--- src/rtl/cpu_branch_if.sv ---
// -----------------------------------------------------------------------------
// cpu_branch_if: memory-side bus of the cpu_branch core.
//   in        : read data from memory (instruction or load data)
//   mem_ready : transfer completes on a rising edge where it is 1
//   mem_cmd   : 00 none, 01 read, 10 write
//   mem_addr  : PC during fetch, data-address register otherwise
//   out       : datapath C register, doubles as the store write data
// master = CPU side, slave = memory side.
// -----------------------------------------------------------------------------
interface cpu_branch_if #(
  parameter int ADDR_W = 9
) ();
  logic [15:0]       in;
  logic              mem_ready;
  logic [1:0]        mem_cmd;
  logic [ADDR_W-1:0] mem_addr;
  logic [15:0]       out;

  modport master (input in, input mem_ready, output mem_cmd, output mem_addr, output out);
  modport slave  (output in, output mem_ready, input mem_cmd, input mem_addr, input out);
endinterface

--- src/rtl/cpu_branch.sv ---
// -----------------------------------------------------------------------------
// cpu_branch: multicycle 16-bit CPU core with conditional branches and calls.
// FSM, PC, instruction register and data-address register, driving an
// 8x16 register file / shifter / ALU / C register / N-V-Z status datapath.
// Ports:
//   clk    : rising-edge clock
//   reset  : asynchronous, active-low
//   bus    : memory interface (cpu_branch_if.master)
//   N,V,Z  : status flags, loaded only by CMP
//   halted : high while the core sits in HALT (left only by reset)
// -----------------------------------------------------------------------------
module cpu_branch #(
  parameter int                ADDR_W   = 9,
  parameter logic [ADDR_W-1:0] RESET_PC = '0
) (
  input  logic         clk,
  input  logic         reset,
  cpu_branch_if.master bus,
  output logic         N,
  output logic         V,
  output logic         Z,
  output logic         halted
);
  localparam logic [1:0] MNONE = 2'b00, MREAD = 2'b01, MWRITE = 2'b10;

  typedef enum logic [4:0] {
    S_RST, S_FETCH, S_DECODE, S_WIMM, S_GETA, S_GETB, S_EXEC, S_WB, S_STATUS,
    S_ADDR, S_MEMRD, S_PASS, S_MEMWR, S_BR, S_LINK, S_JUMP, S_HALT
  } state_t;

  state_t            state, state_d;
  logic [ADDR_W-1:0] pc, da;
  logic [15:0]       ir;
  logic [1:0]        mem_cmd;

  // Instruction fields
  logic [2:0]  opcode, rn, rd, rm;
  logic [1:0]  op, shift;
  logic [15:0] sximm5, sximm8;
  logic        is_str, is_mem;

  assign opcode = ir[15:13];
  assign op     = ir[12:11];
  assign rn     = ir[10:8];
  assign rd     = ir[7:5];
  assign shift  = ir[4:3];
  assign rm     = ir[2:0];
  assign sximm5 = {{11{ir[4]}}, ir[4:0]};
  assign sximm8 = {{8{ir[7]}}, ir[7:0]};
  assign is_str = (opcode == 3'b100);
  assign is_mem = is_str || (opcode == 3'b011);

  // Datapath storage
  logic [15:0] rf [8];
  logic [15:0] a_reg, b_reg, c_reg;
  logic [2:0]  rnum, wnum;
  logic        rf_we, alu_v, taken;
  logic [1:0]  vsel, sh_sel, alu_op;
  logic [15:0] wdata, b_sh, a_in, b_in, alu_out;

  assign bus.mem_cmd  = mem_cmd;
  // Before the first fetch DA is still 0, so the reset state also shows the PC.
  assign bus.mem_addr = (state == S_FETCH || state == S_RST) ? pc : da;
  assign bus.out      = c_reg;

  // Next-state logic
  // NOTE: every variable written here gets a default first, so no path leaves
  // it unassigned and no latch is inferred.
  always_comb begin
    state_d = state;
    case (state)
      S_RST:    state_d = S_FETCH;
      S_FETCH:  if (bus.mem_ready) state_d = S_DECODE;
      S_DECODE:
        case ({opcode, op})
          5'b110_10:                                    state_d = S_WIMM;
          5'b110_00, 5'b101_11, 5'b101_00, 5'b101_10,
          5'b101_01, 5'b010_00, 5'b010_10:              state_d = S_GETB;
          5'b011_00, 5'b100_00:                         state_d = S_GETA;
          5'b001_00:                                    state_d = S_BR;
          5'b010_11:                                    state_d = S_LINK;
          default:                                      state_d = S_HALT;
        endcase
      // STR (second visit) and BX/BLX move Rd into C; ADD/AND/CMP still need A.
      S_GETB:   if (is_str || opcode == 3'b010)         state_d = S_PASS;
                else if (opcode == 3'b101 && op != 2'b11) state_d = S_GETA;
                else                                     state_d = S_EXEC;
      S_GETA:   if (is_mem)                              state_d = S_ADDR;
                else if (op == 2'b01)                    state_d = S_STATUS;
                else                                     state_d = S_EXEC;
      S_ADDR:   state_d = is_str ? S_GETB : S_MEMRD;
      S_EXEC:   state_d = S_WB;
      S_PASS:   state_d = is_str ? S_MEMWR : S_JUMP;
      S_MEMRD, S_MEMWR: if (bus.mem_ready) state_d = S_FETCH;
      S_HALT:   state_d = S_HALT;
      default:  state_d = S_FETCH;
    endcase
  end

  // Branch condition from the current status flags
  always_comb begin
    case (rn)
      3'b000:  taken = 1'b1;
      3'b001:  taken = Z;
      3'b010:  taken = !Z;
      3'b011:  taken = N ^ V;
      3'b100:  taken = (N ^ V) | Z;
      default: taken = 1'b0;
    endcase
  end

  // Control FSM; mem_cmd and halted are registered from the next state so they
  // switch on the same edge as the state itself.
  // NOTE: sequential state uses non-blocking assignments only, so every flop
  // samples pre-edge values regardless of block ordering.
  always_ff @(posedge clk or negedge reset) begin
    if (!reset) begin
      state   <= S_RST;
      pc      <= RESET_PC;
      ir      <= '0;
      da      <= '0;
      mem_cmd <= MNONE;
      halted  <= 1'b0;
    end else begin
      state   <= state_d;
      halted  <= (state_d == S_HALT);
      case (state_d)
        S_FETCH, S_MEMRD: mem_cmd <= MREAD;
        S_MEMWR:          mem_cmd <= MWRITE;
        default:          mem_cmd <= MNONE;
      endcase
      case (state)
        S_FETCH: if (bus.mem_ready) begin
          ir <= bus.in;
          pc <= pc + ADDR_W'(1);
        end
        S_BR:    if (taken) pc <= pc + sximm8[ADDR_W-1:0];
        S_LINK:  pc <= pc + sximm8[ADDR_W-1:0];
        S_JUMP:  pc <= c_reg[ADDR_W-1:0];
        S_ADDR:  da <= alu_out[ADDR_W-1:0];
        default: ;
      endcase
    end
  end

  // Datapath control
  always_comb begin
    rnum   = (state == S_GETA) ? rn : ((is_str || opcode == 3'b010) ? rd : rm);
    sh_sel = (state == S_PASS) ? 2'b00 : shift;
    case (sh_sel)
      2'b01:   b_sh = {b_reg[14:0], 1'b0};
      2'b10:   b_sh = {1'b0, b_reg[15:1]};
      2'b11:   b_sh = {b_reg[15], b_reg[15:1]};
      default: b_sh = b_reg;
    endcase
    // MOV/PASS add the B operand to zero; address generation uses sximm5.
    a_in   = (state == S_PASS || opcode == 3'b110) ? 16'h0000 : a_reg;
    b_in   = (state == S_ADDR) ? sximm5 : b_sh;
    alu_op = (state == S_ADDR || state == S_PASS || opcode == 3'b110) ? 2'b00 : op;
    case (alu_op)
      2'b00:   alu_out = a_in + b_in;
      2'b01:   alu_out = a_in - b_in;
      2'b10:   alu_out = a_in & b_in;
      default: alu_out = ~b_in;
    endcase
    alu_v = (alu_op == 2'b01) && (a_in[15] != b_in[15]) && (alu_out[15] != a_in[15]);

    rf_we = 1'b0;
    wnum  = rd;
    vsel  = 2'b11;
    case (state)
      S_WIMM:  begin rf_we = 1'b1; wnum = rn; vsel = 2'b01; end
      S_WB:    rf_we = 1'b1;
      S_MEMRD: begin rf_we = bus.mem_ready; vsel = 2'b00; end
      S_LINK:  begin rf_we = 1'b1; wnum = 3'd7; vsel = 2'b10; end
      S_JUMP:  begin rf_we = (op == 2'b10); wnum = 3'd7; vsel = 2'b10; end
      default: ;
    endcase
    case (vsel)
      2'b00:   wdata = bus.in;
      2'b01:   wdata = sximm8;
      2'b10:   wdata = 16'(pc);
      default: wdata = c_reg;
    endcase
  end

  // NOTE: the register file and operand registers carry no reset; software
  // writes a register before reading it, and leaving them unreset keeps the
  // storage a plain memory array.
  always_ff @(posedge clk) begin
    if (rf_we) rf[wnum] <= wdata;
    if (state == S_GETA) a_reg <= rf[rnum];
    if (state == S_GETB) b_reg <= rf[rnum];
    if (state == S_EXEC || state == S_PASS) c_reg <= alu_out;
    if (state == S_STATUS) begin
      N <= alu_out[15];
      V <= alu_v;
      Z <= (alu_out == 16'h0000);
    end
  end
endmodule
--- src/flat_wrapper.sv ---
// flat-port wrapper written by rule: the top's interface ports become plain ports
module cpu_branch_flat 
#(
  parameter int                ADDR_W   = 9,
  parameter logic [ADDR_W-1:0] RESET_PC = '0
)
  (clk, reset, N, V, Z, halted, bus_in, bus_mem_ready, bus_mem_cmd, bus_mem_addr, bus_out);
  cpu_branch_if #(.ADDR_W(ADDR_W)) bus_i ();
  input  logic clk;
  input  logic reset;
  output logic N;
  output logic V;
  output logic Z;
  output logic halted;
  input wire logic [$bits(bus_i.in)-1:0] bus_in;
  input wire logic [$bits(bus_i.mem_ready)-1:0] bus_mem_ready;
  output wire logic [$bits(bus_i.mem_cmd)-1:0] bus_mem_cmd;
  output wire logic [$bits(bus_i.mem_addr)-1:0] bus_mem_addr;
  output wire logic [$bits(bus_i.out)-1:0] bus_out;
  assign bus_i.in = bus_in;
  assign bus_i.mem_ready = bus_mem_ready;
  assign bus_mem_cmd = bus_i.mem_cmd;
  assign bus_mem_addr = bus_i.mem_addr;
  assign bus_out = bus_i.out;
  cpu_branch #(.ADDR_W(ADDR_W), .RESET_PC(RESET_PC)) u_core (.clk(clk), .reset(reset), .bus(bus_i), .N(N), .V(V), .Z(Z), .halted(halted));
endmodule
--- config.mk ---
export PLATFORM = asap7
export DESIGN_NAME = cpu_branch_flat
export DESIGN_NICKNAME = d
export VERILOG_FILES = /design/src/rtl/cpu_branch_if.sv /design/src/rtl/cpu_branch.sv /design/src/flat_wrapper.sv
export SDC_FILE = /design/constraint.sdc
export NUM_CORES = 1
export LEC_CHECK = 0
export BUFFER_PORTS_ARGS = -buffer_cell BUFx2_ASAP7_75t_R
export CELL_PAD_IN_SITES_DETAIL_PLACEMENT = 2
export CELL_PAD_IN_SITES_GLOBAL_PLACEMENT = 2
export CORE_MARGIN = 1
export CORE_UTILIZATION = 36
export CORNER = WC
export DETAILED_ROUTE_END_ITERATION = 16
export HOLD_SLACK_MARGIN = 12.0
export PLACE_DENSITY_LB_ADDON = 0.3
export SETUP_SLACK_MARGIN = 5.0
export SYNTH_ARGS = -nofsm -noshare
export SYNTH_HDL_FRONTEND = slang
export SYNTH_SLANG_ARGS = --single-unit
export TNS_END_PERCENT = 100
--- constraint.sdc ---
# times in ps, capacitances in fF
create_clock -name clk -period 2050 [get_ports clk]
set_input_delay 307.5 -clock clk [delete_from_list [all_inputs] [get_ports clk]]
set_output_delay 307.5 -clock clk [all_outputs]
set_load 10 [all_outputs]
--- asap7_excerpts/config.mk ---
# Some lines of asap7/config.mk
# A value set with ?= is a default, which the design's own settings replace.
export DONT_USE_CELLS          = *x1p*_ASAP7* *xp*_ASAP7*
export DONT_USE_CELLS          += SDF* ICG*
export IO_PLACER_H             ?= M4
export IO_PLACER_V             ?= M5
export MIN_ROUTING_LAYER       ?= M2
export MIN_CLK_ROUTING_LAYER   ?= M4
export MAX_ROUTING_LAYER       ?= M7
--- asap7_excerpts/tech.lef ---
# Some lines of asap7/lef/asap7_tech_1x_201209.lef
LAYER M2
  TYPE ROUTING ;
  DIRECTION HORIZONTAL ;
  WIDTH 0.018 ;
  PITCH 0.045 0.036 ;
END M2
LAYER M3
  TYPE ROUTING ;
  DIRECTION VERTICAL ;
  PITCH 0.036 ;
  WIDTH 0.018 ;
END M3
LAYER M4
  TYPE ROUTING ;
  DIRECTION HORIZONTAL ;
  PITCH 0.048 ;
  WIDTH 0.024 ;
END M4
LAYER M5
  TYPE ROUTING ;
  DIRECTION VERTICAL ;
  PITCH 0.048 ;
  WIDTH 0.024 ;
END M5
LAYER M6
  TYPE ROUTING ;
  DIRECTION HORIZONTAL ;
  PITCH 0.064 ;
  WIDTH 0.032 ;
END M6
LAYER M7
  TYPE ROUTING ;
  DIRECTION VERTICAL ;
  PITCH 0.064 ;
  WIDTH 0.032 ;
  TYPE ROUTING ;
  DIRECTION VERTICAL ;
END M7
# Some lines of asap7/lef/asap7sc7p5t_28_R_1x_220121a.lef
SITE asap7sc7p5t
  CLASS CORE ;
  SIZE 0.054 BY 0.270 ;
END asap7sc7p5t
--- asap7_excerpts/setRC.tcl ---
# Some lines of asap7/setRC.tcl
# kohm/um and fF/um, for estimates until the routed wires are extracted.
set_layer_rc -layer M2 -resistance 4.62311E-02 -capacitance 1.84542E-01
set_layer_rc -layer M3 -resistance 3.63251E-02 -capacitance 1.53955E-01
set_layer_rc -layer M4 -resistance 2.03083E-02 -capacitance 1.89434E-01
set_layer_rc -layer M5 -resistance 1.93005E-02 -capacitance 1.71593E-01
set_layer_rc -layer M6 -resistance 1.18619E-02 -capacitance 1.76146E-01
set_layer_rc -layer M7 -resistance 1.25311E-02 -capacitance 1.47030E-01
set_wire_rc -signal -resistance 3.23151E-02 -capacitance 1.73323E-01
set_wire_rc -clock -resistance 5.13971E-02 -capacitance 1.44549E-01
--- asap7_excerpts/cells.lib ---
/* Parts of the Liberty data used for synthesis and timing (excerpt, values as in the source). It
   holds, for a selection of cell families, the type with the most total area after synthesis of run
   1. It also covers part of the worst setup path after layout of run 1. Some of that path's arcs
   have their delay table, in full. Of an arc's conditions, only those that set its delay on the
   path are kept. Units and nominal conditions, the same in each file, are given once. Other cells,
   attributes and tables are omitted. */
/* asap7/lib/NLDM/asap7sc7p5t_AO_RVT_SS_nldm_211120.lib.gz */
library (asap7sc7p5t_AO_RVT_SS_nldm_211120) {
  delay_model : table_lookup;
  capacitive_load_unit (1,ff);
  leakage_power_unit : "1pW";
  time_unit : "1ps";
  voltage_unit : "1V";
  nom_temperature : 100;
  nom_voltage : 0.63;
  operating_conditions (PVT_0P63V_100C) {
    process : 1;
    temperature : 100;
    voltage : 0.63;
  }
  cell (AO21x1_ASAP7_75t_R) {
    area : 0.08748;
    leakage_power () {
      value : 1595.57;
    }
    pin (Y) {
      direction : output;
      function : "(A1 * A2) + (B)";
    }
    pin (A1) {
      direction : input;
      capacitance : 0.514506;
    }
    pin (A2) {
      direction : input;
      capacitance : 0.528252;
    }
    pin (B) {
      direction : input;
      capacitance : 0.529141;
    }
  }
}
/* asap7/lib/NLDM/asap7sc7p5t_OA_RVT_SS_nldm_211120.lib.gz */
library (asap7sc7p5t_OA_RVT_SS_nldm_211120) {
  lu_table_template (delay_template_7x7_x1) {
    variable_1 : input_net_transition;
    variable_2 : total_output_net_capacitance;
  }
  cell (OA211x2_ASAP7_75t_R) {
    area : 0.11664;
    pin (Y) {
      direction : output;
      function : "(A1 * B * C) + (A2 * B * C)";
      timing () {
        related_pin : "C";
        timing_sense : positive_unate;
        timing_type : combinational;
        when : "(A1 * !A2 * B)";
        cell_fall (delay_template_7x7_x1) {
          index_1 ("5, 10, 20, 40, 80, 160, 320");
          index_2 ("1.44, 2.88, 5.76, 11.52, 23.04, 46.08, 92.16");
          values ( \
            "55.1068, 61.6005, 71.7282, 88.3838, 117.952, 174.49, 286.503", \
            "56.6431, 63.1459, 73.2925, 89.9422, 119.501, 176.04, 288.05", \
            "60.0276, 66.529, 76.6954, 93.3164, 122.898, 179.438, 291.444", \
            "67.1728, 73.6624, 83.8016, 100.453, 130.037, 186.557, 298.58", \
            "82.5516, 89.0199, 99.1649, 115.808, 145.398, 201.957, 313.974", \
            "109.077, 115.957, 126.55, 143.385, 173.081, 229.576, 341.516", \
            "146.303, 154.139, 165.89, 183.907, 214.444, 271.024, 383.031" \
          );
        }
      }
    }
    pin (A1) {
      direction : input;
      capacitance : 0.452518;
    }
    pin (A2) {
      direction : input;
      capacitance : 0.481403;
    }
    pin (B) {
      direction : input;
      capacitance : 0.364942;
    }
    pin (C) {
      direction : input;
      capacitance : 0.375156;
    }
  }
  cell (OA21x2_ASAP7_75t_R) {
    area : 0.10206;
    leakage_power () {
      value : 2495.68;
    }
    pin (Y) {
      direction : output;
      function : "(A1 * B) + (A2 * B)";
    }
    pin (A1) {
      direction : input;
      capacitance : 0.513005;
    }
    pin (A2) {
      direction : input;
      capacitance : 0.542924;
    }
    pin (B) {
      direction : input;
      capacitance : 0.531608;
    }
  }
}
/* asap7/lib/NLDM/asap7sc7p5t_SEQ_RVT_SS_nldm_220123.lib */
library (asap7sc7p5t_SEQ_RVT_SS_nldm_220123) {
  cell (DFFHQNx1_ASAP7_75t_R) {
    area : 0.2916;
    leakage_power () {
      value : 3148.24;
    }
    pin (QN) {
      direction : output;
      function : "IQN";
    }
    pin (CLK) {
      direction : input;
      capacitance : 0.446638;
    }
    pin (D) {
      direction : input;
      capacitance : 0.524726;
    }
    ff (IQN,IQNN) {
      clocked_on : "CLK";
      next_state : "!D";
    }
  }
}
/* asap7/lib/NLDM/asap7sc7p5t_SIMPLE_RVT_SS_nldm_211120.lib.gz */
library (asap7sc7p5t_SIMPLE_RVT_SS_nldm_211120) {
  lu_table_template (delay_template_7x7_x1) {
    variable_1 : input_net_transition;
    variable_2 : total_output_net_capacitance;
  }
  cell (AND2x2_ASAP7_75t_R) {
    area : 0.08748;
    leakage_power () {
      value : 2258.46;
    }
    pin (Y) {
      direction : output;
      function : "(A * B)";
    }
    pin (A) {
      direction : input;
      capacitance : 0.447496;
    }
    pin (B) {
      direction : input;
      capacitance : 0.490388;
    }
  }
  cell (NAND2x1_ASAP7_75t_R) {
    area : 0.08748;
    leakage_power () {
      value : 1019.9;
    }
    pin (Y) {
      direction : output;
      function : "(!A) + (!B)";
    }
    pin (A) {
      direction : input;
      capacitance : 0.924899;
    }
    pin (B) {
      direction : input;
      capacitance : 0.924444;
    }
  }
  cell (OR4x1_ASAP7_75t_R) {
    area : 0.10206;
    pin (Y) {
      direction : output;
      function : "(A) + (B) + (C) + (D)";
      timing () {
        related_pin : "A";
        timing_sense : positive_unate;
        timing_type : combinational;
        cell_fall (delay_template_7x7_x1) {
          index_1 ("5, 10, 20, 40, 80, 160, 320");
          index_2 ("0.72, 1.44, 2.88, 5.76, 11.52, 23.04, 46.08");
          values ( \
            "50.1902, 56.5222, 66.5801, 83.3008, 112.865, 169.198, 280.721", \
            "50.6596, 56.9817, 67.0799, 83.7848, 113.391, 169.679, 281.2", \
            "52.3696, 58.6737, 68.78, 85.5284, 115.071, 171.416, 282.938", \
            "57.2389, 63.5329, 73.6193, 90.342, 119.919, 176.262, 287.793", \
            "67.2633, 73.7112, 83.9587, 100.724, 130.36, 186.675, 298.191", \
            "81.4114, 87.9599, 98.5347, 115.88, 146.335, 202.887, 314.39", \
            "102.339, 109.308, 120.295, 138.114, 168.306, 225.757, 337.953" \
          );
        }
      }
    }
    pin (A) {
      direction : input;
      capacitance : 0.553988;
    }
    pin (B) {
      direction : input;
      capacitance : 0.50988;
    }
    pin (C) {
      direction : input;
      capacitance : 0.505853;
    }
    pin (D) {
      direction : input;
      capacitance : 0.524946;
    }
  }
}
* Use of the excerpt's cells after synthesis of run 1 *
cells by type
  cell type                      number  area of all instances (um^2)
  DFFHQNx1                       179     52.196
  AND2x2                         187     16.359
  AO21x1                         165     14.434
  OA21x2                         108     11.022
  NAND2x1                        110     9.623
  OA211x2                        63      7.348
  OR4x1                          22      2.245
  types not in the excerpt (40)  857     96.884
  total                          1691    210.112

* Worst setup path after layout of run 1, arc by arc *
With extracted wires. A load is pins plus wire; the timer also models wire resistance, so a delay can differ from the table's value at that load.

start of the path
  path kind = register to register
  clock arrival at the launching flip-flop = 122.3 ps

arcs
  cell type    pins       transitions   input wire delay (ps)  slew at the input (ps)  load capacitance (fF)  cell delay (ps)  output arrival (ps)
  DFFASRHQNx1  CLK -> QN  rise -> rise  0.0                    21.5                    14.85                  184.2            306.5
  INVx3        A -> Y     rise -> fall  3.0                    235.2                   6.24                   59.2             368.7
  AND5x2       E -> Y     fall -> fall  1.0                    70.8                    26.32                  124.8            494.5
  OR4x1        C -> Y     fall -> fall  6.3                    153.8                   9.82                   131.5            632.3
  OA211x2      C -> Y     fall -> fall  0.3                    120.8                   2.33                   100.1            732.8
  XNOR2x2      B -> Y     fall -> fall  0.2                    31.1                    1.91                   47.7             780.7
  FAx1         B -> CON   fall -> rise  0.1                    21.4                    2.01                   52.7             833.4
  FAx1         A -> CON   rise -> fall  0.2                    91.2                    3.77                   71.0             904.6
  FAx1         A -> CON   fall -> rise  0.4                    96.4                    2.73                   78.5             983.6
  INVx1        A -> Y     rise -> fall  0.3                    115.6                   2.69                   49.2             1033.1
  OR4x1        A -> Y     fall -> fall  0.1                    54.6                    0.96                   63.0             1096.3
  NAND2x1      A -> Y     fall -> rise  0.1                    27.9                    0.93                   24.5             1120.8
  AO211x2      B -> Y     rise -> rise  0.1                    26.5                    1.55                   40.2             1161.0
  AO221x1      B1 -> Y    rise -> rise  0.1                    22.9                    2.69                   53.6             1214.7
  NAND2x1      B -> Y     rise -> fall  0.3                    49.5                    2.72                   31.9             1247.0
  AOI211x1     A1 -> Y    fall -> rise  0.1                    37.9                    3.09                   49.2             1296.3
  AND5x1       A -> Y     rise -> rise  0.3                    80.5                    1.23                   73.4             1369.9
  AND5x1       E -> Y     rise -> rise  0.2                    32.8                    1.03                   65.9             1436.0
  AO31x2       A3 -> Y    rise -> rise  0.1                    29.0                    0.65                   32.4             1468.5

at the end point
  data arrival time = 1468.6 ps
  required time = 2153.8 ps
  setup slack = 685.3 ps

==> impl_metrics.csv, run 1 <==
group,metric,value,unit
synth,post_synth.cell_area_avg,0.1243,µm²
placed_design,gp_congestion,0.5920,
floorplan,initial_core_util,0.3631,
grt,grt_max_degree,81,
final_layout,multi_input_area,128.5,µm²
timing,fin_skew,13.60,ps
timing,grt_setup_unrepaired,"no",
synth,synth_cell_types,47,
clock_tree,postCtsSetupBuffers,0,
setup_path,r2r_slack,685,ps
clock_tree,clock_latency,124,ps
timing,finalSetupTns,0,ps
worst_hold_path,hp-class,"reg -> reg",
routing,wirelength,5896,µm
final_layout,largest_reg_flops,128,
final_layout,mostFrequentLayoutCells,"AND2x2 (187), DFFHQNx1 (179), AO21x1 (165)",
grt,grt_usage,0.1022,
setup_path,cp_common_cell,"FAx1",
timing,fin_crit,1365,ps
final_layout,area_growth,4.670,%
routing,drt_pass1_iterations,4,
setup_path,cp_data_required_time,2154,ps
floorplan,die_h,26.16,µm
final_layout,instances_no_fill,1888,
routing,vias_per_cell,8.413,
final_layout,drive_above_1_share,0.3240,
synth,postSynthCellCount,1691,
grt,grt_pass1_wl,8695,µm
routing,postRouteAntennaNets,0,
clock_tree,h-tree-depth,1,
synth,ys.flop_type,"DFFHQNx1",
setup_path,path_buf_inv,2,
timing,maxSlewHeadroom,0.2649,
setup_path,crit_family,"simple AND/OR/NAND/NOR gates",
final_layout,num-nets-final,1729,
floorplan,io_pins,50,
setup_path,max_stage_delay,184,ps
timing,layout_setup_ws,685.3,ps
placed_design,post-dp-hpwl,4387,µm
placed_design,io_buffers,49,
final_layout,seqCellArea,67.74,µm²
final_layout,final_common_cell,"AND2x2",
final_layout,filler_cell_count,3431,
setup_path,worstPathArrival,1469,ps
floorplan,die_area,684.2,µm²
run,drv_cap,0,
setup_path,worstPathCellList,"INVx3 -> AND5x2 -> OR4x1 -> OA211x2 -> XNOR2x2 -> FAx1 -> FAx1 -> FAx1 -> INVx1 -> OR4x1 -> NAND2x1 -> AO211x2 -> AO221x1 -> NAND2x1 -> AOI211x1 -> AND5x1 -> AND5x1 -> AO31x2",
final_layout,largest-register,"u_core.rf",
routing,drc_errors,0,
floorplan,die_x,26.16,µm
synth,synth-async-reset-ratio,0.1864,
timing,fmax,0.7327,GHz
timing,worst_slew_pin_slew,235.2,ps
final_layout,num_antenna_cells,0,
synth,ys_ff_latch,220,
setup_path,slowest_stage,"DFFASRHQNx1",
routing,wl_m3,2827,µm
grt,first_global_vias,14660,
clock_tree,cts_tree,"done",
floorplan,row_count,89,
grt,grt_overflow,0,
routing,drt_iter0_markers,316,
clock_tree,cts_hold_buf,0,
setup_path,critPathCaptureType,"flop",
timing,post-route-period-util,0.6657,
clock_tree,clock-sinks,220,
timing,drv_slew,0,
clock_tree,clkTransAtPathRegs,24,ps
synth,yosysSeqAreaShare,0.3224,
setup_path,crit_fanout,34,
timing,setup_violations,0,
clock_tree,cts_resized,0,
synth,ys_warn_count,1,
timing,hold_violations,0,
setup_path,startpoint_type,"flop",
routing,vias,15880,
clock_tree,cts_buffer_depth,3,
routing,wl_m4,387,µm
routing,post_drt_wl_per_cell,3.123,µm
placed_design,dp.cells,1862,
synth,synth_area,210.1,µm²
clock_tree,cts_buffers,15,
routing,wl_m2,2580,µm
setup_path,crit_type,"reg -> reg",
placed_design,post-place-ws,704.5,ps
clock_tree,cts.root.buffer_cell,"BUFx8",
floorplan,core_region_area,578.7,µm²
outcome,status,"completed",
==> synth_stat cells (11+ instances only) <==
master | number | area share
DFFASRHQNx1 | 41 | 0.074
AOI22x1 | 11 | 0.0076
OR3x1 | 76 | 0.032
AND5x1 | 12 | 0.0067
OR4x1 | 22 | 0.011
BUFx2 | 110 | 0.038
AO21x1 | 165 | 0.069
OR2x2 | 22 | 0.0092
XNOR2x2 | 20 | 0.015
INVx1 | 118 | 0.025
AOI21x1 | 116 | 0.064
AND3x1 | 66 | 0.027
OA21x2 | 108 | 0.052
AND4x1 | 12 | 0.0058
AND2x2 | 187 | 0.078
AO221x1 | 17 | 0.012
NAND2x1 | 110 | 0.046
DFFHQNx1 | 179 | 0.25
NOR2x1 | 101 | 0.042
OA211x2 | 63 | 0.035
AO22x1 | 11 | 0.0069
==> routing by layer <==
layer | GRT usage | share of wire
M7 | 0 | 0
M4 | 0.01446 | 0.066
M6 | 0 | 0
M5 | 0.01362 | 0.017
M2 | 0.2605 | 0.44
M3 | 0.2064 | 0.48
==> through the flow <==
step	instance area [µm²]	hold slack, ps	utilization
2_1_floorplan	211.9	74.42	-
3_3_place_gp	213.6	76.18	0.3690
3_5_place_dp	213.6	77.25	0.3690
4_1_cts	219.9	77.28	0.3800
5_1_grt	219.9	80.15	0.3800
6_report	219.9	76.35	0.3800
==> logic make-up after synthesis <==
family | count (synthesis) | share of synthesized area
adder cells (fa/ha/maj) | 18 | 0.01436
XOR/XNOR | 34 | 0.02623
buffers and inverters | 236 | 0.06599
other | 1 | 0.0002082
AO/OA/AOI/OAI | 559 | 0.3024
AND/OR/NAND/NOR | 623 | 0.2684
flip-flops | 220 | 0.3224
==> worst reg2reg max path, stage by stage, from the launching register on <==
cell,delay (ps)
DFFASRHQNx1,184
INVx3,62
AND5x2,126
OR4x1,138
OA211x2,100
XNOR2x2,48
FAx1,53
FAx1,71
FAx1,79
INVx1,50
OR4x1,63
NAND2x1,25
AO211x2,40
AO221x1,54
NAND2x1,32
AOI211x1,49
AND5x1,74
AND5x1,66
AO31x2,33
==> final timing paths <==
path	from	endpoint	cells past startpoint
worst max-delay path	u_core.state[0]	u_core.Z	18
worst min-delay path	u_core.rf[1][15]	u_core.rf[1][15]	1
worst max register to register	u_core.state[0]	u_core.Z	18
worst min register to register	u_core.rf[1][15]	u_core.rf[1][15]	1
max in group asynchronous	reset	u_core.halted	2
min in group asynchronous	reset	u_core.da[1]	1
==> layout make-up <==
cell class	instances	share of cell area
inverters	121	0.02433
clock inverters	6	0.003845
repair buffers	68	0.02287
well taps	178	0.02360
tie cells	41	0.008154
flip-flops and latches	220	0.3080
clock buffers	20	0.02506
multi-input cells	1234	0.5841
Power of run 1 is not shown: default switching activity piles up to over one toggle a cycle in this logic, so the estimate is an artifact.
==> inputs of run 2 (changes only) <==
==> constraint.sdc (replaced) <==
# times in ps, capacitances in fF
create_clock -name clk -period 1355 [get_ports clk]
set_input_delay 203.25 -clock clk [delete_from_list [all_inputs] [get_ports clk]]
set_output_delay 203.25 -clock clk [all_outputs]
set_load 10 [all_outputs]
==> run 2 against run 1 <==
Die area stayed put; sequential share of layout area shrank 0.092 points; cell area rose by 0.30%; wire length rose by 1.2%; register-to-register slack got worse by 530 ps; global-route usage rose by 0.14 points; critical path type unchanged; clock skew down 2.1 ps; flip-flop and latch count stayed put; worst setup slack lost 530 ps; utilization increased by 0.11 points; fmax up 14%; largest cell class unchanged; via count is 0.87% lower.
==> impl_metrics.csv, run 2 (synthesized netlist as in run 1, its figures left out) <==
group,metric,value,unit
final_layout,largest-register,"u_core.rf",
final_layout,area_growth,4.983,%
timing,fmax,0.8368,GHz
timing,post-route-period-util,0.8820,
grt,grt_pass1_wl,8764,µm
routing,vias,15750,
routing,wl_m2,2548,µm
grt,grt_overflow,0,
run,drv_cap,0,
clock_tree,h-tree-depth,1,
final_layout,filler_cell_count,3391,
setup_path,cp_data_required_time,1456,ps
routing,post_drt_wl_per_cell,3.147,µm
floorplan,initial_core_util,0.3631,
final_layout,largest_reg_flops,128,
clock_tree,clock_latency,123,ps
outcome,status,"completed",
clock_tree,cts.root.buffer_cell,"BUFx8",
final_layout,num-nets-final,1738,
final_layout,num_antenna_cells,0,
grt,grt_max_degree,81,
floorplan,core_region_area,578.7,µm²
timing,worst_slew_pin_slew,247.5,ps
timing,fin_skew,11.49,ps
timing,hold_violations,0,
timing,grt_setup_unrepaired,"no",
timing,fin_crit,1195,ps
grt,use_m4,0.01935,
setup_path,startpoint_type,"flop",
final_layout,drive_above_1_share,0.3269,
grt,busiest_layer,"M2",
clock_tree,clkTransAtPathRegs,24,ps
routing,postRouteAntennaNets,0,
final_layout,mostFrequentLayoutCells,"AND2x2 (187), DFFHQNx1 (179), AO21x1 (165)",
setup_path,critPathCaptureType,"flop",
clock_tree,clock-sinks,220,
clock_tree,cts_buffers,15,
worst_hold_path,hp-class,"reg -> reg",
timing,drv_slew,0,
setup_path,worstPathArrival,1296,ps
grt,use_m2,0.2576,
floorplan,die_area,684.2,µm²
grt,first_global_vias,14550,
routing,vias_per_cell,8.300,
routing,wl_m3,2871,µm
timing,maxSlewHeadroom,0.2264,
routing,drt_iter0_markers,350,
routing,drc_errors,0,
placed_design,io_buffers,49,
grt,grt_util_m3,0.2090,
placed_design,gp_congestion,0.6152,
floorplan,die_h,26.16,µm
timing,finalSetupTns,0,ps
routing,wl_m4,415,µm
floorplan,row_count,89,
grt,grt_usage,0.1036,
setup_path,crit_type,"reg -> reg",
setup_path,crit_fanout,16,
clock_tree,postCtsSetupBuffers,0,
final_layout,utilization,0.3811,
routing,drt_pass1_iterations,4,
final_layout,final_common_cell,"AND2x2",
clock_tree,cts_buffer_depth,3,
timing,setup_violations,0,
clock_tree,cts_tree,"done",
placed_design,post-dp-hpwl,4431,µm
clock_tree,cts_hold_buf,0,
floorplan,die_x,26.16,µm
clock_tree,cts_resized,0,
floorplan,io_pins,50,
routing,wirelength,5969,µm
[run 2: cell types whose count changed in the layout (fill, tap and decap cells not counted), sizes merged]
cell	previous run	this run
BUF	88	96
INV	126	127
[run 2: worst paths after layout]
check | start | to | slack, ps | cells after the start
min in group asynchronous | reset | u_core.da[2] | 100 | 1
min reg2reg | u_core.rf[0][9] | u_core.rf[0][9] | 76 | 1
min | u_core.rf[0][9] | u_core.rf[0][9] | 76 | 1
max in group asynchronous | reset | u_core.ir[9] | 1088 | 2
max | u_core.state[1] | u_core.Z | 160 | 18
max reg2reg | u_core.state[1] | u_core.Z | 160 | 18
[run 2: final cells by class]
class                           instances  area, µm²  area share
Clock buffer                           19      5.482     0.02485
Clock inverter                          7     0.8748    0.003966
Inverter                              121      5.351     0.02426
Multi-Input combinational cell       1234      128.5      0.5824
Sequential cell                       220      67.74      0.3071
Tap cell                              178      5.190     0.02353
Tie cell                               41      1.793    0.008130
Timing Repair Buffer                   77      5.686     0.02578
[run 2: through the flow]
| stage | area [µm²] | cells | hold slack (ps) | worst slack [ps] |
|---|---|---|---|---|
| after CTS | 220.6 | 1897 | 77.29 | 170.3 |
| after floorplan | 211.9 | 1731 | 74.42 | 211.9 |
| final | 220.6 | 1897 | 76.20 | 159.9 |
| after global routing | 220.6 | 1897 | 79.74 | 135.6 |
| after global placement | 214.2 | 1871 | 76.13 | 189.3 |
| after detailed placement | 214.2 | 1871 | 77.18 | 171.3 |
[run 2: worst max-delay path, stage by stage (launching register included)]
cell and delay [ps]:
DFFASRHQNx1 153, INVx1 70, AND5x2 94, OR4x1 71, OA211x2 66, XNOR2x2 47, FAx1 50, FAx1 70
FAx1 76, INVx1 48, OR4x1 63, NAND2x1 24, AO211x2 41, AO221x1 54, NAND2x1 33, AOI211x1 45
AND5x1 68, AND5x1 65, AO31x2 33
[run 2: metal layers]
layer,part of all wire,up-vias
M3,0.48,695
M2,0.43,9071
M1,-,5884
M5,0.022,2
M7,0,-
M6,0.00017,0
M4,0.070,94
Power of run 2 is left out for the same reason.
